`src/rtl/clk_meter_pkg.sv`:
```
`default_nettype none
// ============================================================================
// Module   : clk_meter_pkg
// Purpose  : Shared state encoding and constants for the clock period meter.
// Revision : 1.0 - initial release
// ============================================================================
package clk_meter_pkg;

    // Narrower counters cannot represent a useful saturation window.
    localparam int CNT_W_MIN = 4;

    typedef enum logic [0:0] {
        ST_IDLE    = 1'b0,
        ST_MEASURE = 1'b1
    } meter_state_t;

endpackage
`default_nettype wire

```
`src/rtl/sync_rise_detect.sv`:
```
`default_nettype none
// ============================================================================
// Module   : sync_rise_detect
// Purpose  : Two-flop synchronizer with a delayed copy for rising-edge detect.
// Revision : 1.0 - initial release
// ============================================================================
module sync_rise_detect (
    input  logic clk,
    input  logic rst,
    input  logic sig_in,
    output logic level,
    output logic rise
);

    logic r_s1;
    logic r_s2;
    logic r_s2_d;

    always_ff @(posedge clk or negedge rst) begin
        if (!rst) begin
            r_s1   <= 1'b0;
            r_s2   <= 1'b0;
            r_s2_d <= 1'b0;
        end else begin
            r_s1   <= sig_in;
            r_s2   <= r_s1;
            r_s2_d <= r_s2;
        end
    end

    assign level = r_s2;
    assign rise  = r_s2 & ~r_s2_d;

endmodule
`default_nettype wire

```
`src/rtl/clk_period_meter.sv`:
```
`default_nettype none
// ============================================================================
// Module   : clk_period_meter
// Purpose  : Measures period and high time of a slow signal in clk cycles.
// Revision : 1.0 - initial release
// ============================================================================
module clk_period_meter
    import clk_meter_pkg::*;
#(
    parameter int CNT_W = 16
) (
    input  logic             clk,
    input  logic             rst,
    input  logic             sig_in,
    output logic [CNT_W-1:0] period_out,
    output logic [CNT_W-1:0] high_out,
    output logic             valid,
    output logic             timeout,
    output logic             locked
);

    localparam logic [CNT_W-1:0] C_CNT_MAX = '1;
    localparam logic [CNT_W-1:0] C_CNT_ONE = CNT_W'(1);

    logic             w_level;
    logic             w_rise;

    meter_state_t     r_state;
    logic [CNT_W-1:0] r_cnt;
    logic [CNT_W-1:0] r_hcnt;
    logic [CNT_W-1:0] r_period;
    logic [CNT_W-1:0] r_high;
    logic             r_valid;
    logic             r_timeout;
    logic             r_locked;

    sync_rise_detect u_sync (
        .clk    (clk),
        .rst    (rst),
        .sig_in (sig_in),
        .level  (w_level),
        .rise   (w_rise)
    );

    // The rise cycle itself counts as cycle 1 of the new period, so both
    // counters reload to one rather than zero.
    always_ff @(posedge clk or negedge rst) begin
        if (!rst) begin
            r_state   <= ST_IDLE;
            r_cnt     <= '0;
            r_hcnt    <= '0;
            r_period  <= '0;
            r_high    <= '0;
            r_valid   <= 1'b0;
            r_timeout <= 1'b0;
            r_locked  <= 1'b0;
        end else begin
            r_valid   <= 1'b0;
            r_timeout <= 1'b0;
            case (r_state)
                ST_IDLE: begin
                    if (w_rise) begin
                        r_cnt    <= C_CNT_ONE;
                        r_hcnt   <= C_CNT_ONE;
                        r_state  <= ST_MEASURE;
                        r_locked <= 1'b1;
                    end
                end
                ST_MEASURE: begin
                    if (w_rise) begin
                        r_period <= r_cnt;
                        r_high   <= r_hcnt;
                        r_valid  <= 1'b1;
                        r_cnt    <= C_CNT_ONE;
                        r_hcnt   <= C_CNT_ONE;
                    end else if (r_cnt == C_CNT_MAX) begin
                        // Saturated with no edge: give up and wait to re-arm.
                        r_timeout <= 1'b1;
                        r_state   <= ST_IDLE;
                        r_locked  <= 1'b0;
                    end else begin
                        r_cnt <= r_cnt + C_CNT_ONE;
                        if (w_level) begin
                            r_hcnt <= r_hcnt + C_CNT_ONE;
                        end
                    end
                end
                default: begin
                    r_state  <= ST_IDLE;
                    r_locked <= 1'b0;
                end
            endcase
        end
    end

    assign period_out = r_period;
    assign high_out   = r_high;
    assign valid      = r_valid;
    assign timeout    = r_timeout;
    assign locked     = r_locked;

endmodule
`default_nettype wire

```
`config.mk`:
```
export PLATFORM = asap7
export DESIGN_NAME = clk_period_meter
export DESIGN_NICKNAME = d
export VERILOG_FILES = /design/src/rtl/clk_meter_pkg.sv /design/src/rtl/sync_rise_detect.sv /design/src/rtl/clk_period_meter.sv
export SDC_FILE = /design/constraint.sdc
export NUM_CORES = 1
export LEC_CHECK = 0
export ABC_AREA = 1
export BUFFER_PORTS_ARGS = -buffer_cell BUFx2_ASAP7_75t_R
export CAP_MARGIN = 20
export CORE_UTILIZATION = 45
export CORNER = BC
export CTS_CLUSTER_DIAMETER = 5
export DETAILED_ROUTE_END_ITERATION = 16
export MAX_ROUTING_LAYER = M5
export SYNTH_ARGS = -nofsm -noshare
export SYNTH_HDL_FRONTEND = slang
export SYNTH_SLANG_ARGS = --single-unit
```
`constraint.sdc`:
```
# times in ps, capacitances in fF
create_clock -name clk -period 310 [get_ports clk]
set_input_delay 31 -clock clk [delete_from_list [all_inputs] [get_ports clk]]
set_output_delay 31 -clock clk [all_outputs]
set_load 2 [all_outputs]
```
==> results of run 1 <==
==> per-stage QoR <==
step	setup slack, ps	total power, mW	std cells
after floorplan	107	0.412	481
after global placement	84.2	0.443	589
after detailed placement	79.9	0.444	589
after CTS	77.1	0.691	603
after global routing	65.7	0.710	603
final	75.8	0.686	603
==> what timing repair did <==
action | in CTS | in global routing
hold buffers | 2 | 0
setup buffers | 0 | 0
resized for setup | 0 | 0
endpoints found under the hold margin | 1 | 0
endpoints found under the setup margin | 0 | 0
==> worst register-to-register path, stage delays in order (launching register included) <==
cell and delay [ps]:
DFFASRHQNx1 58, NOR2x2 18, NAND2x2 20, NOR2x2 22, NAND3x2 25, NAND2x2 43
NAND2x1 31, OAI21x1 11
==> logic make-up after synthesis <==
family                    share of synthesized area (%)
other                                            0.0766
xor gates and xnor gates                           4.49
and+or+nand+nor                                    22.8
buffers and inverters                              8.83
DFF                                                47.1
AOI/OAI and AO/OA                                  16.7
==> power by group <==
part	leakage [nW]	internal, mW	switching [mW]	total (mW)
clock network	1.37	0.134	0.114	0.248
registers	7.35	0.258	0.0256	0.283
logic	22.7	0.0645	0.0900	0.154
total	31.4	0.456	0.229	0.686
==> metal layers <==
metal | global-route usage, % | routed length [um]
M2 | 18.2 | 448
M3 | 13.0 | 440
M4 | 2.05 | 58
M5 | 2.94 | 28
M6 | - | 0
M7 | - | 0
==> registers in the layout, summed over array words and instances (netlist names) <==
name and flops:
high_out 16, locked 1, period_out 16, r_cnt 16, r_hcnt 16, r_state 1
timeout 1, u_sync.level 1, u_sync.r_s1 1, u_sync.r_s2_d 1, valid 1
==> path summary, 6_finish.rpt <==
kind,to,from,slack [ps]
worst max-delay path,r_hcnt[5]$_DFFE_PN0P_,r_cnt[1]$_DFFE_PN0P_,76
worst max register to register,r_hcnt[5]$_DFFE_PN0P_,r_cnt[1]$_DFFE_PN0P_,76
max in group asynchronous,period_out[12]$_DFFE_PN0P_,rst,229
worst min register to register,u_sync.level$_DFF_PN0_,u_sync.r_s1$_DFF_PN0_,31
worst min-delay path,u_sync.r_s1$_DFF_PN0_,sig_in,6
min in group asynchronous,high_out[14]$_DFFE_PN0P_,rst,11
==> layout make-up <==
class / instances / area, sq um / share of cell area [%]
repair buffers: 44 / 3.34 / 5.06
multi-input cells: 244 / 25.1 / 38.0
tie cells: 71 / 3.11 / 4.71
inverters: 79 / 3.51 / 5.32
flip-flops and latches: 71 / 26.9 / 40.8
clock buffers: 12 / 1.62 / 2.45
well taps: 82 / 2.39 / 3.62
==> cells in the final DEF, fill, tap and decap left out <==
master / n
AND2x2: 9
AND3x1: 33
AO21x1: 45
AO22x1: 1
AOI21x1: 5
BUFx12: 3
BUFx2: 39
BUFx3: 4
BUFx4: 9
BUFx6f: 1
DFFASRHQNx1: 71
INVx1: 77
INVx2: 1
INVx4: 1
NAND2x1: 48
NAND2x2: 2
NAND3x1: 5
NAND3x2: 1
NOR2x1: 32
NOR2x2: 3
NOR3x1: 2
OA21x2: 2
OAI21x1: 30
OAI22x1: 8
OR4x1: 2
TIEHIx1: 71
XNOR2x2: 3
XOR2x2: 13
==> results.md, run 1 <==
* CP top delay family: simple AND/OR/NAND/NOR gates
* Yosys top cell area share at 47.1%
* Synth Flop Type: DFFASRHQNx1
* Hold/Removal Path Class: input pin to flop
* Worst endpoint required time at 349 ps
* Fmax at 4270 MHz
* Clock sinks at 71
* Largest cells by area after synthesis: DFFASRHQNx1 (47%), NAND2x1 (7.4%), AO21x1 (6.9%), OAI21x1 (6.1%), INVx1 (5.9%)
* Max_slew headroom at 55.2%
* Syn-to-layout area delta at 15.5%
* H-tree lvl count at 3
* MaxCap Viol Count at 0
* ANT cells at 0
* Grt total ovfl at 0
* Detailed-route via count at 3652
* Final hold slack at 6.43 ps
* First-pass detailed-route iteration total at 4
* Final-report max-slew violation count at 0
* First-pass GRT wire length at 1.64 mm
* GR Util All Layers at 9.51%
* Peak VDD IR at 0.00489 V
* Period utilisation layout at 75.5%
* DIE WIDTH at 13.3 um
* Total CTS buffers at 9
* Seq/Total Area, Yosys at 47.1%
* DIE AREA at 176 sq um
* Root Buffer: BUFx4
* Hold Path Depth at 3
* Power Dens Cells at 10400 mW/mm^2
* Post-route cell area at 66.0 sq um
* Reg2Reg Depth at 7
* Final layout net count at 523
* DRT antenna net count at 0
* Worst setup EP type: flop
* Post-synthesis cell area at 57.1 sq um
* Port-buffer cells at 37
* Vias per Instance at 6.06
* Setup TNS at 0 ps
* Clock Tree Buf Depth at 2
* Dpl hpwl at 673 um
* Synth area leader: DFFASRHQNx1
* IO Pins at 38
* Worst-path fanout max at 26
* Final core utilization at 53.1%
* Starting Density at 45.9%
* Cell Area, Placed at 64.2 sq um
* Kind of critical path: flop to flop
* Levels on crit path at 7
* Static leakage at 31.4 nW
* Fraction of registers with async set or reset after synthesis at 100%
* Layout cell share with drive strength beyond 1 at 17.5%
* Top-count cell post-synth: INVx1
* Clock Latency Late Sink at 46 ps
* 1st-iter DRT viols at 74
* Core area at 124 sq um
* Cells after synthesis at 411
* Die Y at 13.3 um
* Drt drc at 0
* Cells along the critical path: NOR2x2 -> NAND2x2 -> NOR2x2 -> NAND3x2 -> NAND2x2 -> NAND2x1 -> OAI21x1
* DRT Wirelength at 976 um
* Number of synthesis warnings at 1
* Crit path launch type: flop
* Crit path time final at 234 ps
* RePlAce Congestion at 0.567
* Flops & latches, synth at 71
* Slowest stage delay, CP at 58 ps
* WP buf/inv at 0
* Worst path slowest cell: DFFASRHQNx1
* Final setup fails at 0
* Vias in the first global route at 3438
* Clock skew at 2.69 ps
* Outcome: finished, final reports clean
* Num rows at 41
* Cell variety after synth at 28
* Fin. Hold Viols at 0
* CTS tree: done
* Synth top cells by count: INVx1 (77), DFFASRHQNx1 (71), NAND2x1 (48), AO21x1 (45), AND3x1 (33)
* Syn avg cell area at 0.139 sq um
* WL/cell at 1.62 um
* Clock transition at path regs at 15 ps
* Tightest Pin Transition at 143 ps
* Crit path arrival time at 274 ps
* RSZ-0062 raised after global routing: no
* Largest net degree at the start of global routing at 43
* Fillers at 704
(Power assumes the default switching activity.)
==> inputs of run 2 (changes only) <==
Settings changed: PLACE_DENSITY set to 0.67.
Clock period 310 ps to 190 ps, I/O delays scaled along.
==> run 2 against run 1 <==
  * Global-route usage rose by 0.19 points
  * Critical path depth increased by 1
  * Sequential share of layout area shrank 2.2 points
  * Clock power rose by 66%
  * Cell count up 6.1%
  * Via count increased by 3.4%
  * Register-to-register slack got worse by 71 ps
  * Sequential power increased by 60%
  * Hold slack worse by 1.6 ps
  * Clock-buffer cell count increased by 2
  * Critical path type unchanged
  * Largest cell class unchanged
  * Highest routed layer unchanged
==> results.md, run 2 (same netlist as run 1, synthesis figures left out) <==
* First-pass detailed-route iteration total at 3 (-1)
* Sw Share at 34.2% (+0.75 points)
* Pre-CTS worst setup slack at 3.37 ps (-76.6 ps)
* Fin. Hold Viols at 0 (unchanged)
* RSZ-0062 raised after global routing: yes
* Final layout net count at 556 (+6.3%)
* Commonest non-fill, non-tap cell in the layout: INVx1
* Worst setup EP type: flop
* WL/cell at 1.55 um (-3.9%)
* Outcome: finished, final reports clean
* Tightest Pin Transition at 78.8 ps (-64.5 ps)
* Cells along the critical path: NOR2x2 -> NAND2x2 -> NOR2x2 -> NAND3x2 -> NAND2x2 -> BUFx3 -> NAND2x1 -> OAI21x1
* Total CTS buffers at 9 (unchanged)
* Fmax at 5400 MHz (+26%)
* 1st-iter DRT viols at 84 (+14%)
* Core area at 124 sq um (unchanged)
* Crit path time final at 185 ps (-49.0 ps)
* Final hold slack at 4.79 ps (-1.64 ps)
* DIE WIDTH at 13.3 um (unchanged)
* CP top delay family: simple AND/OR/NAND/NOR gates
* H-tree lvl count at 3 (unchanged)
* Peak VDD IR at 0.00924 V (+89%)
* Design Power at 1.16 mW (+69%)
* Final setup fails at 0 (unchanged)
* Clock Latency Late Sink at 48 ps (about the same)
* Worst path slowest cell: DFFASRHQNx1
* Crit path launch type: flop
* Commonest cells after routing, fill and taps aside: INVx1 (77), DFFASRHQNx1 (71), TIEHIx1 (71)
* Detailed-route via count at 3776 (+3.4%)
* Internal power at 0.762 mW (+67%)
* Dpl hpwl at 719 um (+6.8%)
* Clock sinks at 71 (unchanged)
* Grt total ovfl at 0 (unchanged)
* Port-buffer cells at 37 (unchanged)
* Clock transition at path regs at 17 ps (about the same)
* Part of the power in registers at 39.0% (-2.3 points)
* Net Sw Power at 0.396 mW (+73%)
* Hold/Removal Path Class: input pin to flop
* Period utilisation layout at 97.5% (+22 points)
* Kind of critical path: flop to flop
* Clock power share at 35.5% (-0.7 points)
* Vias per Instance at 5.90 (-2.6%)
* Largest net degree at the start of global routing at 42 (-2.3%)
* Final core utilization at 56.1% (+3.0 points)
* Die Y at 13.3 um (unchanged)
* Power Dens Cells at 16600 mW/mm^2 (+60%)
* Slowest stage delay, CP at 50 ps (-8 ps)
* Worst-path fanout max at 8 (-69%)
* Final-report max-slew violation count at 0 (unchanged)
* Starting Density at 45.9% (unchanged)
* Syn-to-layout area delta at 22.0%
* Layout cell share with drive strength beyond 1 at 24.2% (+6.7 points)
* Final WS setup at 4.82 ps (-71.0 ps)
* Combinational share of power at 25.4% (+2.9 points)
* Static leakage at 35.8 nW (+14%)
* Num rows at 41 (unchanged)
* Vias in the first global route at 3551 (+3.3%)
* Drt drc at 0 (unchanged)
* CTS tree: done
* Crit path arrival time at 226 ps (-47 ps)
* MaxCap Viol Count at 0 (unchanged)
* WP buf/inv at 1 (+1)
* ANT cells at 0 (unchanged)
* Max_slew headroom at 75.4% (+20 points)
* Clock skew at 2.77 ps (+0.0800 ps)
* First-pass GRT wire length at 1.67 mm (+1.6%)
* DIE AREA at 176 sq um (unchanged)
* IO Pins at 38 (unchanged)
* DRT antenna net count at 0 (unchanged)
* Root Buffer: BUFx4
* Clock Tree Buf Depth at 2 (unchanged)
* RePlAce Congestion at 0.587 (+3.6%)
* DRT Wirelength at 995 um (+1.9%)
* GR Util All Layers at 9.70% (+0.19 points)
* Worst endpoint required time at 231 ps (-118 ps)
[run 2: final cells by class]
class | count | area (sq um)
fill | 700 | 54.6
sequential | 71 | 26.9
multi-input combinational | 244 | 25.5
timing repair buffer | 77 | 6.46
inverter | 79 | 3.51
tie | 71 | 3.11
tap | 82 | 2.39
clock buffer | 14 | 1.65
clock inverter | 2 | 0.146
[run 2: worst paths after layout]
| kind | cells past startpoint | endpoint | start | slack [ps] |
|---|---|---|---|---|
| max reg2reg | 8 | r_hcnt[3]$_DFFE_PN0P_ | r_cnt[0]$_DFFE_PN0P_ | 5 |
| max | 8 | r_hcnt[3]$_DFFE_PN0P_ | r_cnt[0]$_DFFE_PN0P_ | 5 |
| min | 4 | u_sync.r_s1$_DFF_PN0_ | sig_in | 5 |
| min in group asynchronous | 4 | r_cnt[15]$_DFFE_PN0P_ | rst | 7 |
| max in group asynchronous | 4 | r_hcnt[2]$_DFFE_PN0P_ | rst | 155 |
| min reg2reg | 1 | u_sync.level$_DFF_PN0_ | u_sync.r_s1$_DFF_PN0_ | 32 |
[run 2: repair_timing]
action / 4_1_cts / 5_1_grt
hold endpoints to repair: 11 / 0
setup endpoints to repair: 0 / 20
hold buffers: 6 / 0
resized for setup: 0 / 7
setup buffers: 0 / 6
[run 2: metrics by stage]
| step | instance area, sq um | setup TNS [ps] | std cells |
|---|---|---|---|
| final | 69.7 | 0 | 640 |
| after global routing | 69.7 | -10.7 | 640 |
| after CTS | 68.8 | 0 | 634 |
| after detailed placement | 66.5 | 0 | 612 |
| after global placement | 66.5 | 0 | 612 |
| after floorplan | 60.3 | -120 | 481 |
[run 2: power by group through the flow]
| stage | logic (mW) | registers [mW] | clock network [mW] |
|---|---|---|---|
| after floorplan | 0.203 | 0.469 | 0 |
| after global placement | 0.287 | 0.460 | 0 |
| after detailed placement | 0.289 | 0.462 | 0 |
| after CTS | 0.293 | 0.451 | 0.417 |
| after global routing | 0.312 | 0.455 | 0.435 |
| final | 0.295 | 0.452 | 0.412 |
[run 2: metal layers]
metal  routed length (um)  track usage (%)  up-vias  part of all wire (%)
M3                    467             14.4      167                    47
M1                      -                -     1497                     -
M2                    424             17.0     2084                    43
M4                     74             2.56       28                   7.4
M6                      0                -        0                     0
M7                      0                -        -                     0
M5                     28             2.61        0                   2.8
[run 2: worst register-to-register path, stage delays in order (launching register included)]
cell         delay [ps]
DFFASRHQNx1          50
NOR2x2               17
NAND2x2              14
NOR2x2               18
NAND3x2              22
NAND2x2              11
BUFx3                23
NAND2x1              16
OAI21x1               9
==> inputs of run 3 (changes only) <==
Settings changed: SYNTH_HIERARCHICAL set to 1, SYNTH_MINIMUM_KEEP_SIZE set to 0.
==> run 3 against run 2 <==
  * Maximum frequency grew 0.50%
  * First-iteration DRC count shrank 26%
  * Utilization grew 0.36 points
  * Clock-buffer cell count grew 1
==> results.md, run 3 <==
* Crit path time final at 184 ps (-0.912 ps)
* Clock Latency Late Sink at 46 ps (about the same)
* Worst path slowest cell: DFFASRHQNx1
* Vias per Instance at 5.79 (-1.8%)
* First-pass detailed-route iteration total at 3 (unchanged)
* Seq/Total Area, Yosys at 47.0% (-0.17 points)
* Hold path endpoint: u_sync/r_s1$_DFF_PN0_
* Total CTS buffers at 9 (unchanged)
* Dpl hpwl at 709 um (-1.4%)
* Reg2Reg Depth at 8 (unchanged)
* Fraction of registers with async set or reset after synthesis at 100% (unchanged)
* Final-report max-slew violation count at 0 (unchanged)
* Cells after synthesis at 405 (-1.5%)
* Worst setup EP type: flop
* Starting Density at 46.1% (+0.16 points)
* RePlAce Congestion at 0.568 (-3.3%)
* Syn avg cell area at 0.142 sq um (+1.8%)
* Number of synthesis warnings at 33 (+32)
* Num rows at 41 (unchanged)
* DIE WIDTH at 13.3 um (+0.15%)
* Kind of critical path: flop to flop
* DRT antenna net count at 0 (unchanged)
* Final hold slack at 7.01 ps (+2.23 ps)
* First-pass GRT wire length at 1.64 mm (-1.7%)
* Grt total ovfl at 0 (unchanged)
* Die Y at 13.3 um (+0.15%)
* RSZ-0062 raised after global routing: yes
* Clock sinks at 71 (unchanged)
* H-tree lvl count at 3 (unchanged)
* Period utilisation layout at 97.0% (-0.48 points)
* Clock skew at 2.43 ps (-0.339 ps)
* ANT cells at 0 (unchanged)
* Slowest stage delay, CP at 50 ps (about the same)
* Post-synthesis cell area at 57.3 sq um (+0.36%)
* Fmax at 5430 MHz (+0.50%)
* Synth top cells by count: INVx1 (77), DFFASRHQNx1 (71), NOR2x1 (61), AO21x1 (36), NAND2x1 (33)
* Flip-flop and latch area at 26.9 sq um (unchanged)
* Syn-to-layout area delta at 22.4%
* Synth Flop Type: DFFASRHQNx1
* Reg2Reg Setup Slack at 6 ps (about the same)
* Cell variety after synth at 28 (unchanged)
* Cells along the critical path: NOR2x2 -> NOR2x2 -> AND2x2 -> NAND2x1 -> OAI21x1 -> NOR2x2 -> NAND2x1 -> NAND2x2
* Core area at 124 sq um (unchanged)
* IO Pins at 38 (unchanged)
* Drt drc at 0 (unchanged)
* Post-route cell area at 70.1 sq um (+0.65%)
* Root Buffer: BUFx4
* Top-count cell post-synth: INVx1
* Final core utilization at 56.4% (+0.36 points)
* Clock Tree Buf Depth at 2 (unchanged)
* Multi-input combinational cell area at 25.5 sq um (+0.11%)
* Fillers at 680 (-2.9%)
* Static leakage at 35.4 nW (-1.0%)
* Hold/Removal Path Class: input pin to flop
* DRT Wirelength at 980 um (-1.5%)
* Hold_sp: sig_in
* Crit path launch type: flop
* Detailed-route via count at 3714 (-1.6%)
* DIE AREA at 176 sq um (+0.30%)
* Layout cell share with drive strength beyond 1 at 27.5% (+3.4 points)
* Port-buffer cells at 37 (unchanged)
* 1st-iter DRT viols at 62 (-26%)
* CP most frequent cell: NOR2x2
* Largest net degree at the start of global routing at 27 (-36%)
* Clock transition at path regs at 16 ps (about the same)
* Hold Path Depth at 4 (unchanged)
* Final layout net count at 558 (+0.36%)
* GR Util All Layers at 9.36% (-0.34 points)
* Tightest Pin Transition at 65.2 ps (-13.6 ps)
* Cell Area, Placed at 67.2 sq um (+1.0%)
* Worst flop-to-flop path endpoint: r_hcnt[7]$_DFFE_PN0P_
* Commonest non-fill, non-tap cell in the layout: INVx1
* MaxCap Viol Count at 0 (unchanged)
* Power Dens Cells at 16400 mW/mm^2 (-1.5%)
* Yosys top cell area share at 47.0% (-0.17 points)
* Worst endpoint required time at 223 ps (-8 ps)
* R2r startpoint: u_sync/level$_DFF_PN0_
* Largest cells by area after synthesis: DFFASRHQNx1 (47%), NOR2x1 (9.3%), INVx1 (5.9%), AO21x1 (5.5%), NAND2x1 (5.0%)
* Final setup fails at 0 (unchanged)
* Vias in the first global route at 3563 (+0.34%)
* Peak VDD IR at 0.0106 V (+15%)
* Crit path arrival time at 217 ps (-9 ps)
* Commonest cells after routing, fill and taps aside: INVx1 (75), DFFASRHQNx1 (71), TIEHIx1 (71)
* WL/cell at 1.53 um (-1.7%)
* Fin. Hold Viols at 0 (unchanged)
* CTS tree: done
* Synth area leader: DFFASRHQNx1
* Max_slew headroom at 79.6% (+4.3 points)
* Worst-path fanout max at 8 (unchanged)
* Outcome: finished, final reports clean
* Flops & latches, synth at 71 (unchanged)
[run 3: cell types whose count changed in the layout (fill, tap and decap cells not counted), sizes merged, moves of 3 or more]
cell | previous run | this run
AO22 | 1 | 5
AND3 | 33 | 8
NAND2 | 50 | 47
BUF | 91 | 97
AO21 | 45 | 38
OAI21 | 30 | 24
OAI22 | 8 | 5
NOR2 | 35 | 68
[run 3: per-layer routing]
metal  global-route usage (%)  vias up  routed length [um]
M4                       1.90       34                  58
M3                       14.5      133                 503
M7                          -        -                   0
M6                          -        0                   0
M5                       2.90        0                  31
M2                       16.0     2081                 386
M1                          -     1466                   -
[run 3: critical path: cells and delay by family (launching register included)]
family | cells | cell delay, ps
and+or+nand+nor | 7 | 103
DFF | 1 | 50
AOI/OAI and AO/OA | 1 | 15
[run 3: logic make-up (layout without fill, tap and decap cells)]
group                  count (synthesis)  after routing  share of synthesized area, %
flip-flops                            71             71                          47.0
other                                  2             71                         0.153
AO/OA/AOI/OAI                         83             83                          15.3
AND/OR/NAND/NOR                      143            143                          25.2
XOR/XNOR                              14             14                          3.92
buffers and inverters                 92            177                          8.52
[run 3: layout make-up]
type | count | area share (%)
Timing Repair Buffer | 82 | 9.98
Clock buffer | 15 | 2.31
Sequential cell | 71 | 38.4
Tie cell | 71 | 4.43
Tap cell | 82 | 3.41
Inverter | 80 | 5.09
Multi-Input combinational cell | 240 | 36.4
[run 3: worst max-delay path by stage]
stage          cells past startpoint  slack [ps]               endpoint                    from
4_1_cts                            8           2  r_hcnt[1]$_DFFE_PN0P_  u_sync/level$_DFF_PN0_
3_3_place_gp                       8           7  r_hcnt[1]$_DFFE_PN0P_    r_cnt[5]$_DFFE_PN0P_
3_5_place_dp                       8           6  r_hcnt[0]$_DFFE_PN0P_  u_sync/level$_DFF_PN0_
5_1_grt                            8        -0.6  r_hcnt[7]$_DFFE_PN0P_  u_sync/level$_DFF_PN0_
6_report                           8           6  r_hcnt[7]$_DFFE_PN0P_  u_sync/level$_DFF_PN0_
2_1_floorplan                     10          -8  r_hcnt[5]$_DFFE_PN0P_  u_sync/level$_DFF_PN0_
[run 3: per-stage QoR]
step	std cells	setup TNS [ps]	setup WS [ps]	power, mW
5_1_grt	641	-1.08	-0.553	1.19
2_1_floorplan	474	-115	-8.30	0.684
4_1_cts	633	0	2.23	1.15
3_3_place_gp	612	0	7.05	0.764
6_report	641	0	5.73	1.15
3_5_place_dp	612	0	5.51	0.767
[run 3: power breakdown]
part,total (mW),internal (mW),switching (mW)
clock network,0.386,0.198,0.188
registers,0.458,0.421,0.0369
logic,0.304,0.134,0.171
total,1.15,0.753,0.395
[run 3: repair_timing]
item | CTS | global route
gates resized for setup | 0 | 4
setup buffers | 0 | 7
hold buffers | 6 | 0
endpoints found under the setup margin | 0 | 38
endpoints found under the hold margin | 20 | 0
